### src/rtl/csi_tx_pkg.sv
// Shared definitions for the CSI-2 TX payload framer: FSM states and footer CRC constants.
package csi_tx_pkg;

  typedef enum logic [1:0] {
    IDLE,
    PAYLOAD,
    CRC_LO,
    CRC_HI
  } tx_crc_state_e;

  localparam logic [15:0] CSI_CRC_SEED      = 16'hFFFF;
  localparam int          CSI_CRC_BYTES     = 2;
  // x^16+x^12+x^5+1 in reflected (LSB-first) form
  localparam logic [15:0] CSI_CRC_POLY_REFL = 16'h8408;

endpackage

### src/rtl/crc16_parallel.sv
// One-byte step of the CSI-2 footer CRC, LSB-first, shared with the RX checker.
module crc16_parallel
  import csi_tx_pkg::*;
(
  input  logic [15:0] crcIn,
  input  logic [7:0]  data,
  output logic [15:0] crcOut
);

  logic [15:0] c;

  always_comb begin
    c = crcIn;
    for (int i = 0; i < 8; i++) begin
      if (c[0] ^ data[i]) c = (c >> 1) ^ CSI_CRC_POLY_REFL;
      else                c = c >> 1;
    end
    crcOut = c;
  end

endmodule

### src/rtl/csi_tx_payload_crc.sv
// CSI-2 long-packet TX framer: forwards payload bytes and appends the 16-bit footer CRC,
// low byte first, through a single registered output stage.
module csi_tx_payload_crc
  import csi_tx_pkg::*;
#(
  parameter int          WC_WIDTH = 16,
  parameter logic [15:0] CRC_SEED = CSI_CRC_SEED
) (
  input  logic                clk_i,
  input  logic                reset_i,
  input  logic                wc_valid_i,
  input  logic [WC_WIDTH-1:0] wc_i,
  output logic                wc_ready_o,
  input  logic                pld_valid_i,
  input  logic [7:0]          pld_data_i,
  output logic                pld_ready_o,
  output logic                out_valid_o,
  output logic [7:0]          out_data_o,
  output logic                out_last_o,
  input  logic                out_ready_i,
  output logic                busy_o
);

  tx_crc_state_e       state;
  logic [15:0]         crc;
  logic [15:0]         crc_next;
  logic [WC_WIDTH-1:0] cnt;
  logic                adv;
  logic                pld_acc;

  // The output register may take a new byte when it is empty or being drained
  assign adv         = !out_valid_o || out_ready_i;
  assign wc_ready_o  = (state == IDLE);
  assign pld_ready_o = (state == PAYLOAD) && adv;
  assign pld_acc     = pld_ready_o && pld_valid_i;
  assign busy_o      = (state != IDLE);

  crc16_parallel u_crc_step (
    .crcIn  (crc),
    .data   (pld_data_i),
    .crcOut (crc_next)
  );

  always_ff @(posedge clk_i or posedge reset_i) begin
    if (reset_i) begin
      state       <= IDLE;
      crc         <= CRC_SEED;
      cnt         <= '0;
      out_valid_o <= 1'b0;
      out_data_o  <= 8'h00;
      out_last_o  <= 1'b0;
    end else begin
      // Beat drained with nothing new to load; overridden below when a byte is loaded
      if (adv) out_valid_o <= 1'b0;

      case (state)
        IDLE: begin
          if (wc_valid_i) begin
            crc   <= CRC_SEED;
            cnt   <= wc_i;
            state <= (wc_i != '0) ? PAYLOAD : CRC_LO;
          end
        end
        PAYLOAD: begin
          if (pld_acc) begin
            out_data_o  <= pld_data_i;
            out_valid_o <= 1'b1;
            out_last_o  <= 1'b0;
            crc         <= crc_next;
            cnt         <= cnt - WC_WIDTH'(1);
            if (cnt == WC_WIDTH'(1)) state <= CRC_LO;
          end
        end
        CRC_LO: begin
          if (adv) begin
            out_data_o  <= crc[7:0];
            out_valid_o <= 1'b1;
            out_last_o  <= 1'b0;
            state       <= CRC_HI;
          end
        end
        CRC_HI: begin
          if (adv) begin
            out_data_o  <= crc[8*(CSI_CRC_BYTES-1) +: 8];
            out_valid_o <= 1'b1;
            out_last_o  <= 1'b1;
            state       <= IDLE;
          end
        end
        default: state <= IDLE;
      endcase
    end
  end

endmodule

### config.mk
export PLATFORM = ihp-sg13g2
export DESIGN_NAME = csi_tx_payload_crc
export DESIGN_NICKNAME = d
export VERILOG_FILES = /design/src/rtl/csi_tx_pkg.sv /design/src/rtl/crc16_parallel.sv /design/src/rtl/csi_tx_payload_crc.sv
export SDC_FILE = /design/constraint.sdc
export NUM_CORES = 1
export LEC_CHECK = 0
export BUFFER_PORTS_ARGS = -buffer_cell sg13g2_buf_2
export CAP_MARGIN = 20
export CORE_MARGIN = 35
export CORE_UTILIZATION = 41
export CTS_CLUSTER_DIAMETER = 50
export DETAILED_ROUTE_END_ITERATION = 6
export PLACE_DENSITY = 0.66
export SYNTH_ARGS = -nofsm -noshare
export SYNTH_HDL_FRONTEND = slang
export SYNTH_HIERARCHICAL = 1
export SYNTH_SLANG_ARGS = --single-unit
### constraint.sdc
create_clock -name clk_i -period 2.05 [get_ports clk_i]
set_clock_uncertainty 0.1 [all_clocks]
set_input_delay 0.3075 -clock clk_i [delete_from_list [all_inputs] [get_ports clk_i]]
set_output_delay 0.3075 -clock clk_i [all_outputs]
set_load 0.01 [all_outputs]
### ihp-sg13g2_excerpts/config.mk
# Excerpt of ihp-sg13g2/config.mk
# The design's config.mk overrides what is set with ?=.
export DONT_USE_CELLS += \
sg13g2_lgcp_1 \
sg13g2_sighold \
sg13g2_slgcp_1 \
sg13g2_dfrbp_2
export MIN_ROUTING_LAYER    ?= Metal2
export MAX_ROUTING_LAYER    ?= Metal5
### ihp-sg13g2_excerpts/tech.lef
# Excerpt of ihp-sg13g2/lef/sg13g2_tech.lef
LAYER Metal1
  TYPE ROUTING ;
  DIRECTION HORIZONTAL ;
  PITCH 0.42 ;
  WIDTH 0.16 ;
END Metal1
LAYER Metal2
  TYPE ROUTING ;
  DIRECTION VERTICAL ;
  PITCH 0.48 ;
  WIDTH 0.20 ;
END Metal2
LAYER Metal3
  TYPE ROUTING ;
  DIRECTION HORIZONTAL ;
  PITCH 0.42 ;
  WIDTH 0.20 ;
END Metal3
LAYER Metal4
  TYPE ROUTING ;
  DIRECTION VERTICAL ;
  PITCH 0.48 ;
  WIDTH 0.20 ;
END Metal4
LAYER Metal5
  TYPE ROUTING ;
  DIRECTION HORIZONTAL ;
  PITCH 0.42 ;
  WIDTH 0.20 ;
END Metal5
# Excerpt of ihp-sg13g2/lef/sg13g2_stdcell.lef
SITE CoreSite
  CLASS CORE ;
  SIZE 0.48 BY 3.78 ;
END CoreSite
### ihp-sg13g2_excerpts/setRC.tcl
# Excerpt of ihp-sg13g2/setRC.tcl
# kohm/um and pF/um, for estimates until the routed wires are extracted.
set_layer_rc -layer Metal2 -resistance 2.53519E-03 -capacitance 1.69121E-04
set_layer_rc -layer Metal3 -resistance 1.54329E-03 -capacitance 1.82832E-04
set_layer_rc -layer Metal4 -resistance 6.31424E-04 -capacitance 1.66454E-04
set_layer_rc -layer Metal5 -resistance 6.84051E-04 -capacitance 8.57431E-05
set_wire_rc -signal -resistance 2.07259E-03 -capacitance 1.73072E-04
set_wire_rc -clock -resistance 2.48603E-03 -capacitance 1.44812E-04
### ihp-sg13g2_excerpts/cells.lib
/* Excerpt of the cell library that the flow read, with its values unchanged. Cells: for some kinds
   of gate, the type with the most total area after synthesis of run 1. It also covers part of the
   worst setup path after layout of run 1. Delay tables are given for some arcs of that path. Where
   several tables fit an arc's edges, the slowest sets its delay; tables that set no delay on this
   path are left out. Further tables are examples, with their first few index points only.
   Everything else is left out. */
/* ihp-sg13g2/lib/sg13g2_stdcell_typ_1p20V_25C.lib */
library (sg13g2_stdcell_typ_1p20V_25C) {
  delay_model : table_lookup;
  capacitive_load_unit (1,pf);
  leakage_power_unit : "1pW";
  time_unit : "1ns";
  voltage_unit : "1V";
  input_threshold_pct_fall : 50;
  input_threshold_pct_rise : 50;
  nom_temperature : 25;
  nom_voltage : 1.2;
  output_threshold_pct_fall : 50;
  output_threshold_pct_rise : 50;
  slew_lower_threshold_pct_fall : 20;
  slew_lower_threshold_pct_rise : 20;
  slew_upper_threshold_pct_fall : 80;
  slew_upper_threshold_pct_rise : 80;
  operating_conditions (sg13g2_stdcell_typ_1p20V_25C) {
    process : 1;
    temperature : 25;
    voltage : 1.2;
  }
  lu_table_template (TIMING_DELAY_7x7ds1) {
    variable_1 : input_net_transition;
    variable_2 : total_output_net_capacitance;
  }
  power_lut_template (passive_POWER_7x1ds1) {
    variable_1 : input_transition_time;
  }
  cell (sg13g2_a21oi_1) {
    area : 9.072;
    cell_leakage_power : 114.477;
    pin (Y) {
      direction : "output";
      function : "!((A1*A2)+B1)";
      max_capacitance : 0.3;
    }
    pin (A1) {
      direction : "input";
      capacitance : 0.00301392;
      rise_capacitance : 0.00298592;
      fall_capacitance : 0.00304192;
    }
    pin (A2) {
      direction : "input";
      capacitance : 0.00304949;
      rise_capacitance : 0.00309582;
      fall_capacitance : 0.00300316;
    }
    pin (B1) {
      direction : "input";
      capacitance : 0.00287829;
      rise_capacitance : 0.0029488;
      fall_capacitance : 0.00280779;
    }
  }
  cell (sg13g2_buf_1) {
    area : 7.2576;
    pin (X) {
      direction : "output";
      function : "A";
      max_capacitance : 0.3;
      timing () {
        related_pin : "A";
        timing_sense : positive_unate;
        timing_type : combinational;
        cell_fall (TIMING_DELAY_7x7ds1) {
          index_1 ("0.0186, 0.0966, 0.174, 0.3294, 0.6408, 1.263, 2.5074");
          index_2 ("0.001, 0.0234, 0.039, 0.0648, 0.108, 0.18, 0.3");
          values ( \
            "0.0526983, 0.107891, 0.142774, 0.200168, 0.296146, 0.455843, 0.722237", \
            "0.0854813, 0.142136, 0.177085, 0.234525, 0.330515, 0.491617, 0.756459", \
            "0.105421, 0.163464, 0.198522, 0.256115, 0.352066, 0.511884, 0.778005", \
            "0.132725, 0.194589, 0.229552, 0.287209, 0.383192, 0.54323, 0.809102", \
            "0.16867, 0.237272, 0.27227, 0.32979, 0.425438, 0.585066, 0.851331", \
            "0.212305, 0.292907, 0.329177, 0.387075, 0.482603, 0.641712, 0.908017", \
            "0.262584, 0.362418, 0.402889, 0.463657, 0.559591, 0.719389, 0.985341" \
          );
        }
      }
    }
    pin (A) {
      direction : "input";
      capacitance : 0.00226339;
      rise_capacitance : 0.00229273;
      fall_capacitance : 0.00223405;
    }
  }
  cell (sg13g2_dfrbpq_1) {
    area : 48.9888;
    cell_leakage_power : 510.516;
    pin (Q) {
      direction : "output";
      function : "IQ";
      max_capacitance : 0.3;
    }
    pin (CLK) {
      direction : "input";
      capacitance : 0.00276968;
      rise_capacitance : 0.00296935;
      fall_capacitance : 0.00253673;
      internal_power () {
        rise_power (passive_POWER_7x1ds1) {
          index_1 ("0.0186, 0.0966");
          values ( \
            "0.0110468, 0.0106605" \
          );
        }
      }
    }
    pin (D) {
      direction : "input";
      capacitance : 0.00141962;
      rise_capacitance : 0.00140953;
      fall_capacitance : 0.00142972;
    }
    pin (RESET_B) {
      direction : "input";
      capacitance : 0.00508666;
      rise_capacitance : 0.00509659;
      fall_capacitance : 0.00507838;
    }
    ff (IQ,IQN) {
      clear : "RESET_B'";
      clocked_on : "CLK";
      next_state : "D";
    }
  }
  cell (sg13g2_nor2_1) {
    area : 7.2576;
    cell_leakage_power : 82.9235;
    pin (Y) {
      direction : "output";
      function : "!(A+B)";
      max_capacitance : 0.3;
    }
    pin (A) {
      direction : "input";
      capacitance : 0.00304068;
      rise_capacitance : 0.00301218;
      fall_capacitance : 0.00306918;
    }
    pin (B) {
      direction : "input";
      capacitance : 0.00291906;
      rise_capacitance : 0.00299277;
      fall_capacitance : 0.00284534;
    }
  }
  cell (sg13g2_o21ai_1) {
    area : 9.072;
    cell_leakage_power : 126.64;
    pin (Y) {
      direction : "output";
      function : "!((A1+A2)*B1)";
      max_capacitance : 0.3;
      timing () {
        related_pin : "B1";
        timing_sense : negative_unate;
        timing_type : combinational;
        when : "(!A1 * A2)";
        cell_fall (TIMING_DELAY_7x7ds1) {
          index_1 ("0.0186, 0.0966, 0.174, 0.3294, 0.6408, 1.263, 2.5074");
          index_2 ("0.001, 0.0234, 0.039, 0.0648, 0.108, 0.18, 0.3");
          values ( \
            "0.0305325, 0.125421, 0.189685, 0.295857, 0.473533, 0.769475, 1.2627", \
            "0.0513187, 0.164905, 0.230136, 0.336448, 0.514298, 0.81075, 1.30396", \
            "0.0623565, 0.198658, 0.268314, 0.376429, 0.554242, 0.850408, 1.34397", \
            "0.0764785, 0.250706, 0.332275, 0.450627, 0.633447, 0.929889, 1.42266", \
            "0.0946925, 0.325776, 0.429484, 0.57201, 0.778373, 1.08925, 1.58432", \
            "0.116567, 0.429012, 0.565673, 0.750947, 1.00547, 1.36629, 1.89842", \
            "0.139551, 0.558188, 0.747135, 0.995308, 1.33004, 1.78661, 2.42144" \
          );
        }
      }
    }
    pin (A1) {
      direction : "input";
      capacitance : 0.00337155;
      rise_capacitance : 0.00346418;
      fall_capacitance : 0.00327892;
    }
    pin (A2) {
      direction : "input";
      capacitance : 0.0033406;
      rise_capacitance : 0.00352754;
      fall_capacitance : 0.00315366;
    }
    pin (B1) {
      direction : "input";
      capacitance : 0.00320963;
      rise_capacitance : 0.00329962;
      fall_capacitance : 0.00311964;
    }
  }
}
# Word-level counts from Yosys, hierarchy flattened
# Index checks and enable logic that the tools add are counted.
# word_totals
latchBits,0
mem_bits_ro,0
ram_bits,0
ff_bits,44
memories,0
# classes
shifts,0
n_eq_ne,9
magnitude_cmp,0
n_bitwise,16
n_mux,33
reduce_logical,13
div,0
addsub,1
mul,0
# ops
operator,count
16-bit two-way mux,12
16-bit case mux with 2 select lines,2
8-bit two-way mux,3
2-bit NOT with 3-bit output,8
8-bit case mux with 3 select lines,1
16-bit by 1-bit equality test with 1-bit output (second input constant),1
16-bit nonzero test,1
16-bit by 1-bit subtractor with 16-bit output (second input constant),1
2-bit two-way mux,6
2-bit != test (second input constant),4
2-bit case mux with 4 select lines,1
1-bit XOR,8
1-bit two-way mux,6
5-bit AND reduction,1
2-bit equality test (second input constant),2
4-bit AND reduction,1
2-bit nonzero test,2
1-bit case mux with 3 select lines,1
3-bit AND reduction,1
3-bit nonzero test,1
2-bit by 1-bit equality test with 1-bit output (second input constant),1
1-bit logical AND,2
2-bit logical NOT,1
2-bit by 1-bit != test with 1-bit output (second input constant),1
other kinds (4),4

# Longest topological paths before layout
# Gate-level depths: netlist of run 1.
# logic_depth
ltp_word,18
mapped_depth,8

# Modules after synthesis
# Netlist of run 1, hierarchy kept.
# by_module_without_submodules
mod,area_per_inst_um2,instances,seq_area_each_um2,cells_per_inst
csi_tx_payload_crc,4475.9,1,2155.5,305
crc16_parallel,353.8,1,0.0,25

# Worst setup path before layout of run 1
# OpenSTA, ideal clock, no wires.
# synth_path
path_kind,flip-flop to flip-flop
startpoint,register cnt[0]
endpoint,register cnt[15]
t_arrival_ns,1.002
n_path_buf,0
slack_ns,0.816
setup_time_ns,0.132
required_time_ns,1.818
stages_incl_launch_ff,6
path_cell_list,dfrbpq_1 nor3_2 nand4_1 nor4_2 a21o_1 a22oi_1
# synth_via
elab_chain_cells,3
# synth_rtl
item,line,rtl
"start, declared",csi_tx_payload_crc.sv:27,logic [WC_WIDTH-1:0] cnt;
"start signal, assigned",csi_tx_payload_crc.sv:60,cnt <= wc_i;
"start signal, assigned",csi_tx_payload_crc.sv:70,cnt <= cnt - WC_WIDTH'(1);
16-bit by 1-bit subtractor with 16-bit output,csi_tx_payload_crc.sv:70,
16-bit two-way mux,csi_tx_payload_crc.sv:65,if (pld_acc) begin
16-bit case mux with 2 select lines,csi_tx_payload_crc.sv:56,case (state)
# Every way passes these cells. The select of a mux whose other input is x is not followed.
# A chain may end at the register's enable or synchronous reset.

# Worst setup path after layout of run 1
# layout_path
startpoint,register state[0]
endpoint,register cnt[0]
# layout_via
elab_chain_cells,5
elab_cells_between_ends,9
# layout_rtl
item,line,rtl
"start, declared",csi_tx_payload_crc.sv:24,tx_crc_state_e state;
"start signal, assigned",csi_tx_payload_crc.sv:61,state <= (wc_i != '0) ? PAYLOAD : CRC_LO;
2-bit by 1-bit equality test with 1-bit output,"csi_tx_payload_crc.sv:34, csi_tx_payload_crc.sv:56",
1-bit logical AND,csi_tx_payload_crc.sv:34,assign pld_ready_o = (state == PAYLOAD) && adv;
1-bit logical AND,csi_tx_payload_crc.sv:35,assign pld_acc = pld_ready_o && pld_valid_i;
2-bit != test (no line),n/a,
3-bit AND reduction (no line),n/a,
# Several ways; a longest one is shown, not always the timed one.

# Cells and area after synthesis of run 1, for the excerpt's cell types
# synth_cells_by_type
cell,count,total_area_um2
dfrbpq_1,44,2155.5
a21oi_1,43,390.1
o21ai_1,41,372.0
nor2_1,41,297.6
buf_1,18,130.6
other types (25),143,1484.0
total,330,4829.7

# Slew, load and delay along the final worst setup path of run 1
# Loads are pin plus wire capacitance. Wire resistance can move a delay away from a plain table lookup.
# layout_path_start
path_kind,flip-flop to flip-flop
launch_clock_arrival_ns,0.2274
# layout_path_arcs
cell,arc,edges,input_wire_delay_ns,input_slew_ns,load_cap_pF,cell_delay_ns,t_out_ns
dfrbpq_1,CLK->Q,rise->fall,0.0000,0.0459,0.0256,0.2268,0.4543
buf_1,A->X,fall->fall,0.0003,0.0842,0.0297,0.1505,0.6051
nor2b_1,A->Y,fall->rise,0.0003,0.0979,0.0075,0.1006,0.7060
a21oi_1,B1->Y,rise->fall,0.0001,0.0892,0.0072,0.0626,0.7687
nor2_1,B->Y,fall->rise,0.0001,0.0665,0.0333,0.2467,1.0154
buf_1,A->X,rise->rise,0.0001,0.2843,0.0202,0.1835,1.1990
buf_2,A->X,rise->rise,0.0001,0.0930,0.0386,0.1498,1.3489
o21ai_1,B1->Y,rise->fall,0.0007,0.0882,0.0049,0.0687,1.4183
o21ai_1,A2->Y,fall->rise,0.0000,0.0512,0.0040,0.0926,1.5109
# layout_path_end
t_arrival_ns,1.5109
required_time_ns,2.0494
slack_ns,0.5384

==> flow_summary.json, run 1 <==
{
  "crit_required_ns": 2.05,
  "ys_ff_latch": 44,
  "clk_pin_slew_ns": 0.05,
  "clock_power_share_pct": 12.9,
  "overflow": 0,
  "drt_iter0_markers": 115,
  "antenna_cells": 0,
  "grt_max_degree": 9,
  "synth_flop_cell": "dfrbpq_1",
  "fin_setup_tns_ns": 0,
  "hp-class": "in -> reg",
  "via_per_inst": 6.085,
  "syn_to_final_growth_pct": 13.11,
  "status": "complete, no violations",
  "gp_congestion": 0.4920,
  "fp.dieH_um": 178.5,
  "fin_nets": 426,
  "clockBufferDepth": 2,
  "drt_wl_total_mm": 10.07,
  "p_sw_share_pct": 25.37,
  "root_buffer": "buf_4",
  "syn_area_sq_um": 4830,
  "r2r_start": "state[0]",
  "cts.sinks": 44,
  "cts_tree": "built",
  "worstSkewPairLatency_ns": 0.23,
  "crit_type": "reg -> reg",
  "cp_max_fo": 8,
  "end_kind": "flip-flop",
  "post_drt_wl_per_cell_um": 25.25,
  "total_power_w": 0.002830,
  "yosysWarnings": 4,
  "drc": 0,
  "num_rows": 27,
  "post_cts_resized": 0,
  "core_area_sq_um": 11070,
  "die-area_sq_um": 31870,
  "drv_fanout": 0,
  "postSynthCellCount": 330,
  "post-route-min-period_ns": 1.512,
  "rsz0062_at_grt": "no",
  "final_hold_viol_count": 0,
  "pin_count": 42,
  "grt_pass1_wl_mm": 15.93,
  "hpwl_mm": 8.220,
  "relSlewSlack_pct": 85.06,
  "fin_util_pct": 49.34,
  "setup_ws_ns": 0.5384,
  "drv_cap": 0,
  "cp.arrival_ns": 1.51,
  "first_pass_iters": 4,
  "place_ws_ns": 0.5031,
  "die_width_um": 178.5,
  "combPwrFrac_pct": 30.1,
  "crit_path_max_incr_delay_ns": 0.25,
  "tightest_slew_ns": 0.3745,
  "seq_area_frac_synth_pct": 44.63,
  "cts_setup_buffers": 0,
  "p_int_w": 0.002112,
  "finalSetupViolCount": 0,
  "start_util_pct": 43.63,
  "drv_slew": 0,
  "p_leak_nw": 370.8,
  "htreeDepth": 3,
  "finalCritPeriodShare_pct": 73.73,
  "power_per_cell_area_nw_per_um2": 518.0,
  "peakVddDrop_uv": 3386,
  "grt_pass1_vias": 2483,
  "taps": 0,
  "syn-num-nets": 359,
  "port_buffers": 41,
  "hold_buffers": 0,
  "detail-route-antenna-nets": 0,
  "layout-drive-gt1-share_pct": 14.79,
  "cts_buffers": 9,
  "crit_chain": "buf_1 > nor2b_1 > a21oi_1 > nor2_1 > buf_1 > buf_2 > o21ai_1 > o21ai_1",
  "power_frac_seq_pct": 57.0,
  "antenna_found_initial": 0,
  "postSynthAreaPerCell_sq_um": 14.64,
  "wl_metal3_mm": 4.317,
  "yosysUniqueCellTypes": 30,
  "startpoint": "state[0]",
  "vias": 2428,
  "p_switching_w": 0.0007178,
  "worstHoldStart": "wc_i[9]",
  "design_area_sq_um": 5463,
  "cp_slowest_cell": "nor2_1",
  "wl_metal4_um": 287,
  "drt-metal2-wl_mm": 5.460,
  "crit_path_start_kind": "flip-flop",
  "place_area_sq_um": 5311,
  "grt_usage_pct": 4.422,
  "fmax_ghz": 0.6616
}
==> flip-flops by register name (all words and copies together) (netlist names) <==
signal       cells
out_data_o       8
out_last_o       1
out_valid_o      1
cnt             16
state            2
crc             16
==> cells by family (layout without fill, tap and decap cells) <==
group | Yosys count | in the layout | share of synthesized area [%]
simple gates | 116 | 116 | 22.88
flops | 44 | 44 | 44.63
buf+inv | 50 | 119 | 6.462
compound gates | 95 | 95 | 18.52
xor+xnor | 25 | 25 | 7.513
==> final cells by class <==
class	count	area [sq um]
repair buffers	76	629.6
clock inverters	4	21.77
multi-input cells	236	2362
clock buffers	9	130.6
fillers	681	5608
flip-flops and latches	44	2156
inverters	30	163.3
==> per-stage QoR <==
stage | instances | hold slack, ns
floorplan | 330 | 0.1807
global placement | 386 | 0.1909
detailed placement | 386 | 0.1921
CTS | 399 | 0.1821
global route | 399 | 0.1870
finish | 399 | 0.1964
==> synth_stat cells, types with 2 or more instances <==
library cell / instances / area [sq um]
nand3_1: 7 / 63.50
nand2b_1: 3 / 27.22
inv_1: 30 / 163.3
o21ai_1: 41 / 372.0
nor4_2: 2 / 43.55
or3_1: 2 / 25.40
nor2_2: 2 / 21.77
xor2_1: 7 / 101.6
a22oi_1: 5 / 54.24
nand2_1: 13 / 94.35
nor2b_1: 2 / 18.14
buf_2: 2 / 18.14
and2_1: 5 / 45.36
nor3_1: 2 / 18.14
dfrbpq_1: 44 / 2156
nor2_1: 41 / 297.6
nor4_1: 6 / 65.32
nor3_2: 2 / 32.66
nand3b_1: 16 / 203.2
or2_1: 3 / 27.22
buf_1: 18 / 130.6
xnor2_1: 18 / 261.3
nand4_1: 6 / 65.32
a21oi_1: 43 / 390.1
a21o_1: 5 / 63.50
==> cells in the final DEF, fill, tap and decap left out, types with 3 or more instances in the layout <==
master    Yosys  layout
a21o_1        5       5
a21oi_1      43      43
a22oi_1       5       5
and2_1        5       5
buf_1        18      33
buf_2         2      43
buf_4         0       9
dfrbpq_1     44      44
inv_1        30      34
nand2_1      13      13
nand2b_1      3       3
nand3_1       7       7
nand3b_1     16      16
nand4_1       6       6
nor2_1       41      41
nor4_1        6       6
o21ai_1      41      41
or2_1         3       3
xnor2_1      18      18
xor2_1        7       7
==> worst max-delay path, delay by kind of cell (launching register included) <==
kind	cells	cell delay [ns]
AOI/OAI and AO/OA	3	0.22
DFF	1	0.23
and+or+nand+nor	2	0.35
buffers and inverters	3	0.48
==> per-layer routing <==
metal	vias up	share of wire, %	global-route usage [%]
Metal5	-	0.089	0
Metal1	1293	-	-
Metal2	1081	54	11.47
Metal3	52	43	6.719
Metal4	2	2.8	0
==> path summary, 6_finish.rpt <==
path / slack, ns / end / cells past startpoint
setup / recovery: 0.54 / cnt[0] / 8
hold / removal: 0.20 / cnt[9] / 3
setup reg to reg: 0.54 / cnt[0] / 8
hold reg to reg: 0.20 / out_data_o[4] / 2
max in group asynchronous: 1.08 / out_data_o[0] / 4
min in group asynchronous: 0.31 / crc[13] / 2
==> power by group through the flow <==
stage / clock [W] / combinational (W) / sequential, W
after floorplan: 0 / 0.000682 / 0.00161
after global placement: 0 / 0.000836 / 0.00162
after detailed placement: 0 / 0.000847 / 0.00163
after CTS: 0.000378 / 0.000856 / 0.00161
after global routing: 0.000419 / 0.000958 / 0.00163
final: 0.000365 / 0.000851 / 0.00161
Power figures use the tool's default switching activity.
==> run 2: changes to the inputs <==
==> constraint.sdc (replaced) <==
create_clock -name clk_i -period 1.4 [get_ports clk_i]
set_clock_uncertainty 0.1 [all_clocks]
set_input_delay 0.21 -clock clk_i [delete_from_list [all_inputs] [get_ports clk_i]]
set_output_delay 0.21 -clock clk_i [all_outputs]
set_load 0.01 [all_outputs]
==> run 2 against run 1 <==
Net effect:
- critical path depth is 3 lower
- register-to-register slack worse by 0.41 ns
- clock-buffer cell count stayed put
- largest cell class unchanged
- clock power is 45% higher
- global-route usage fell by 0.096 points
- sequential power is 47% higher
- die area is the same
==> flow_summary.json, run 2 (synthesized netlist as in run 1, its figures left out) <==
{
  "status": "complete, no violations",
  "crit_chain": "nand2b_1 > buf_2 > buf_2 > nor2_1 > buf_2",
  "place_inst": 392,
  "critPathTopFamily": "buffers and inverters",
  "end_kind": "output pin",
  "hpwl_mm": 8.161,
  "rsz0062_at_grt": "no",
  "grt_pass1_vias": 2456,
  "fin_nets": 433,
  "final_hold_viol_count": 0,
  "tightest_slew_ns": 0.2730,
  "drt_wl_total_mm": 9.990,
  "htreeDepth": 3,
  "relSlewSlack_pct": 89.11,
  "num_rows": 27,
  "power_per_cell_area_nw_per_um2": 747.7,
  "core_area_sq_um": 11070,
  "pin_count": 42,
  "fmax_ghz": 0.7757,
  "overflow": 0,
  "p_leak_nw": 367.0,
  "antenna_found_initial": 0,
  "fin_cells": 406,
  "cts_tree": "built",
  "cts_buffers": 9,
  "vias": 2450,
  "detail-route-antenna-nets": 0,
  "port_buffers": 41,
  "cts.sinks": 44,
  "final_common_cell": "buf_2",
  "drv_cap": 0,
  "root_buffer": "buf_4",
  "finalSetupViolCount": 0,
  "hp-class": "in -> reg",
  "layout-drive-gt1-share_pct": 18.97,
  "die-area_sq_um": 31870,
  "crit_type": "reg -> out",
  "cp.arrival_ns": 0.98,
  "clk_pin_slew_ns": 0.05,
  "cp_max_fo": 8,
  "via_per_inst": 6.034,
  "fin_util_pct": 50.23,
  "crit_top_cell": "buf_2",
  "crit_path_start_kind": "flip-flop",
  "drt_iter0_markers": 134,
  "syn_to_final_growth_pct": 15.14,
  "grt_usage_pct": 4.326,
  "post_drt_wl_per_cell_um": 24.61,
  "peakVddDrop_uv": 8926,
  "grt_pass1_wl_mm": 15.58,
  "drv_fanout": 0,
  "gp_congestion": 0.4886,
  "post-route-min-period_ns": 1.289,
  "crit_path_max_incr_delay_ns": 0.23,
  "fp.dieH_um": 178.5,
  "drc": 0,
  "finalCritPeriodShare_pct": 92.08,
  "fin_setup_tns_ns": 0,
  "antenna_cells": 0,
  "clockBufferDepth": 2,
  "die_width_um": 178.5,
  "cp_slowest_cell": "dfrbpq_2",
  "whs_ns": 0.09683,
  "total_power_w": 0.004158,
  "worstSkewPairLatency_ns": 0.23,
  "drv_slew": 0,
  "crit_required_ns": 1.09,
  "path_buf_inv": 3,
  "final_cell_mix": "buf_2, a21oi_1, dfrbpq_1",
  "taps": 0,
  "top_regs": "cnt (16), crc (16), out_data_o (8)",
  "start_util_pct": 43.63,
  "grt_max_degree": 9,
  "first_pass_iters": 4
}
==> run 2: cell types whose count changed in the layout (fill, tap and decap cells not counted) <==
cell and delta:
buf_1 -10, buf_2 +16, buf_8 +1, dfrbpq_1 -1
dfrbpq_2 +1
==> run 2: layout make-up <==
type                            instances  area [sq um]
Clock inverter                          4         21.77
Multi-Input combinational cell        236          2362
Sequential cell                        44          2157
Fill cell                             665          5510
Clock buffer                            9         130.6
Timing Repair Buffer                   83         725.8
Inverter                               30         163.3
==> run 2: power breakdown <==
part	internal [W]	switching [W]
clock network	0.000245	0.000282
logic	0.000649	0.000619
registers	0.00221	0.000153
total	0.00310	0.00105
==> run 2: metrics by stage <==
stage | instance area [sq um] | setup slack (ns)
floorplan | 4830 | 0.1144
global placement | 5396 | 0.1652
detailed placement | 5396 | 0.1096
CTS | 5558 | 0.04087
global route | 5561 | 0.004540
finish | 5561 | 0.1109
==> run 2: final timing paths <==
path / start / endpoint / slack, ns / cells past startpoint
max: state[0] / pld_ready_o / 0.11 / 5
min: wc_i[9] / cnt[9] / 0.1 / 3
max reg2reg: state[0] / crc[13] / 0.13 / 8
min reg2reg: out_data_o[5] / out_data_o[5] / 0.20 / 2
max in group asynchronous: reset_i / out_data_o[5] / 0.65 / 3
min in group asynchronous: reset_i / crc[1] / 0.24 / 2
==> run 2: per-layer routing <==
metal,track usage [%],vias to the layer above,routed length (um)
Metal3,6.906,46,4397
Metal2,10.80,1099,5364
Metal1,-,1305,-
Metal4,0,0,228
Metal5,0,-,0
==> run 2: worst register-to-register path, stage by stage (launching register included) <==
cell and delay [ns]:
dfrbpq_2 0.22, buf_2 0.12, nor2b_1 0.09, a21oi_1 0.06
nor2_1 0.09, buf_2 0.13, buf_1 0.17, nand3b_1 0.12
o21ai_1 0.05
==> run 2: what timing repair did <==
action	CTS	global route
hold buffers	0	0
gates resized for setup	1	2
endpoints found under the setup margin	1	3
setup buffers	1	0
endpoints found under the hold margin	0	0
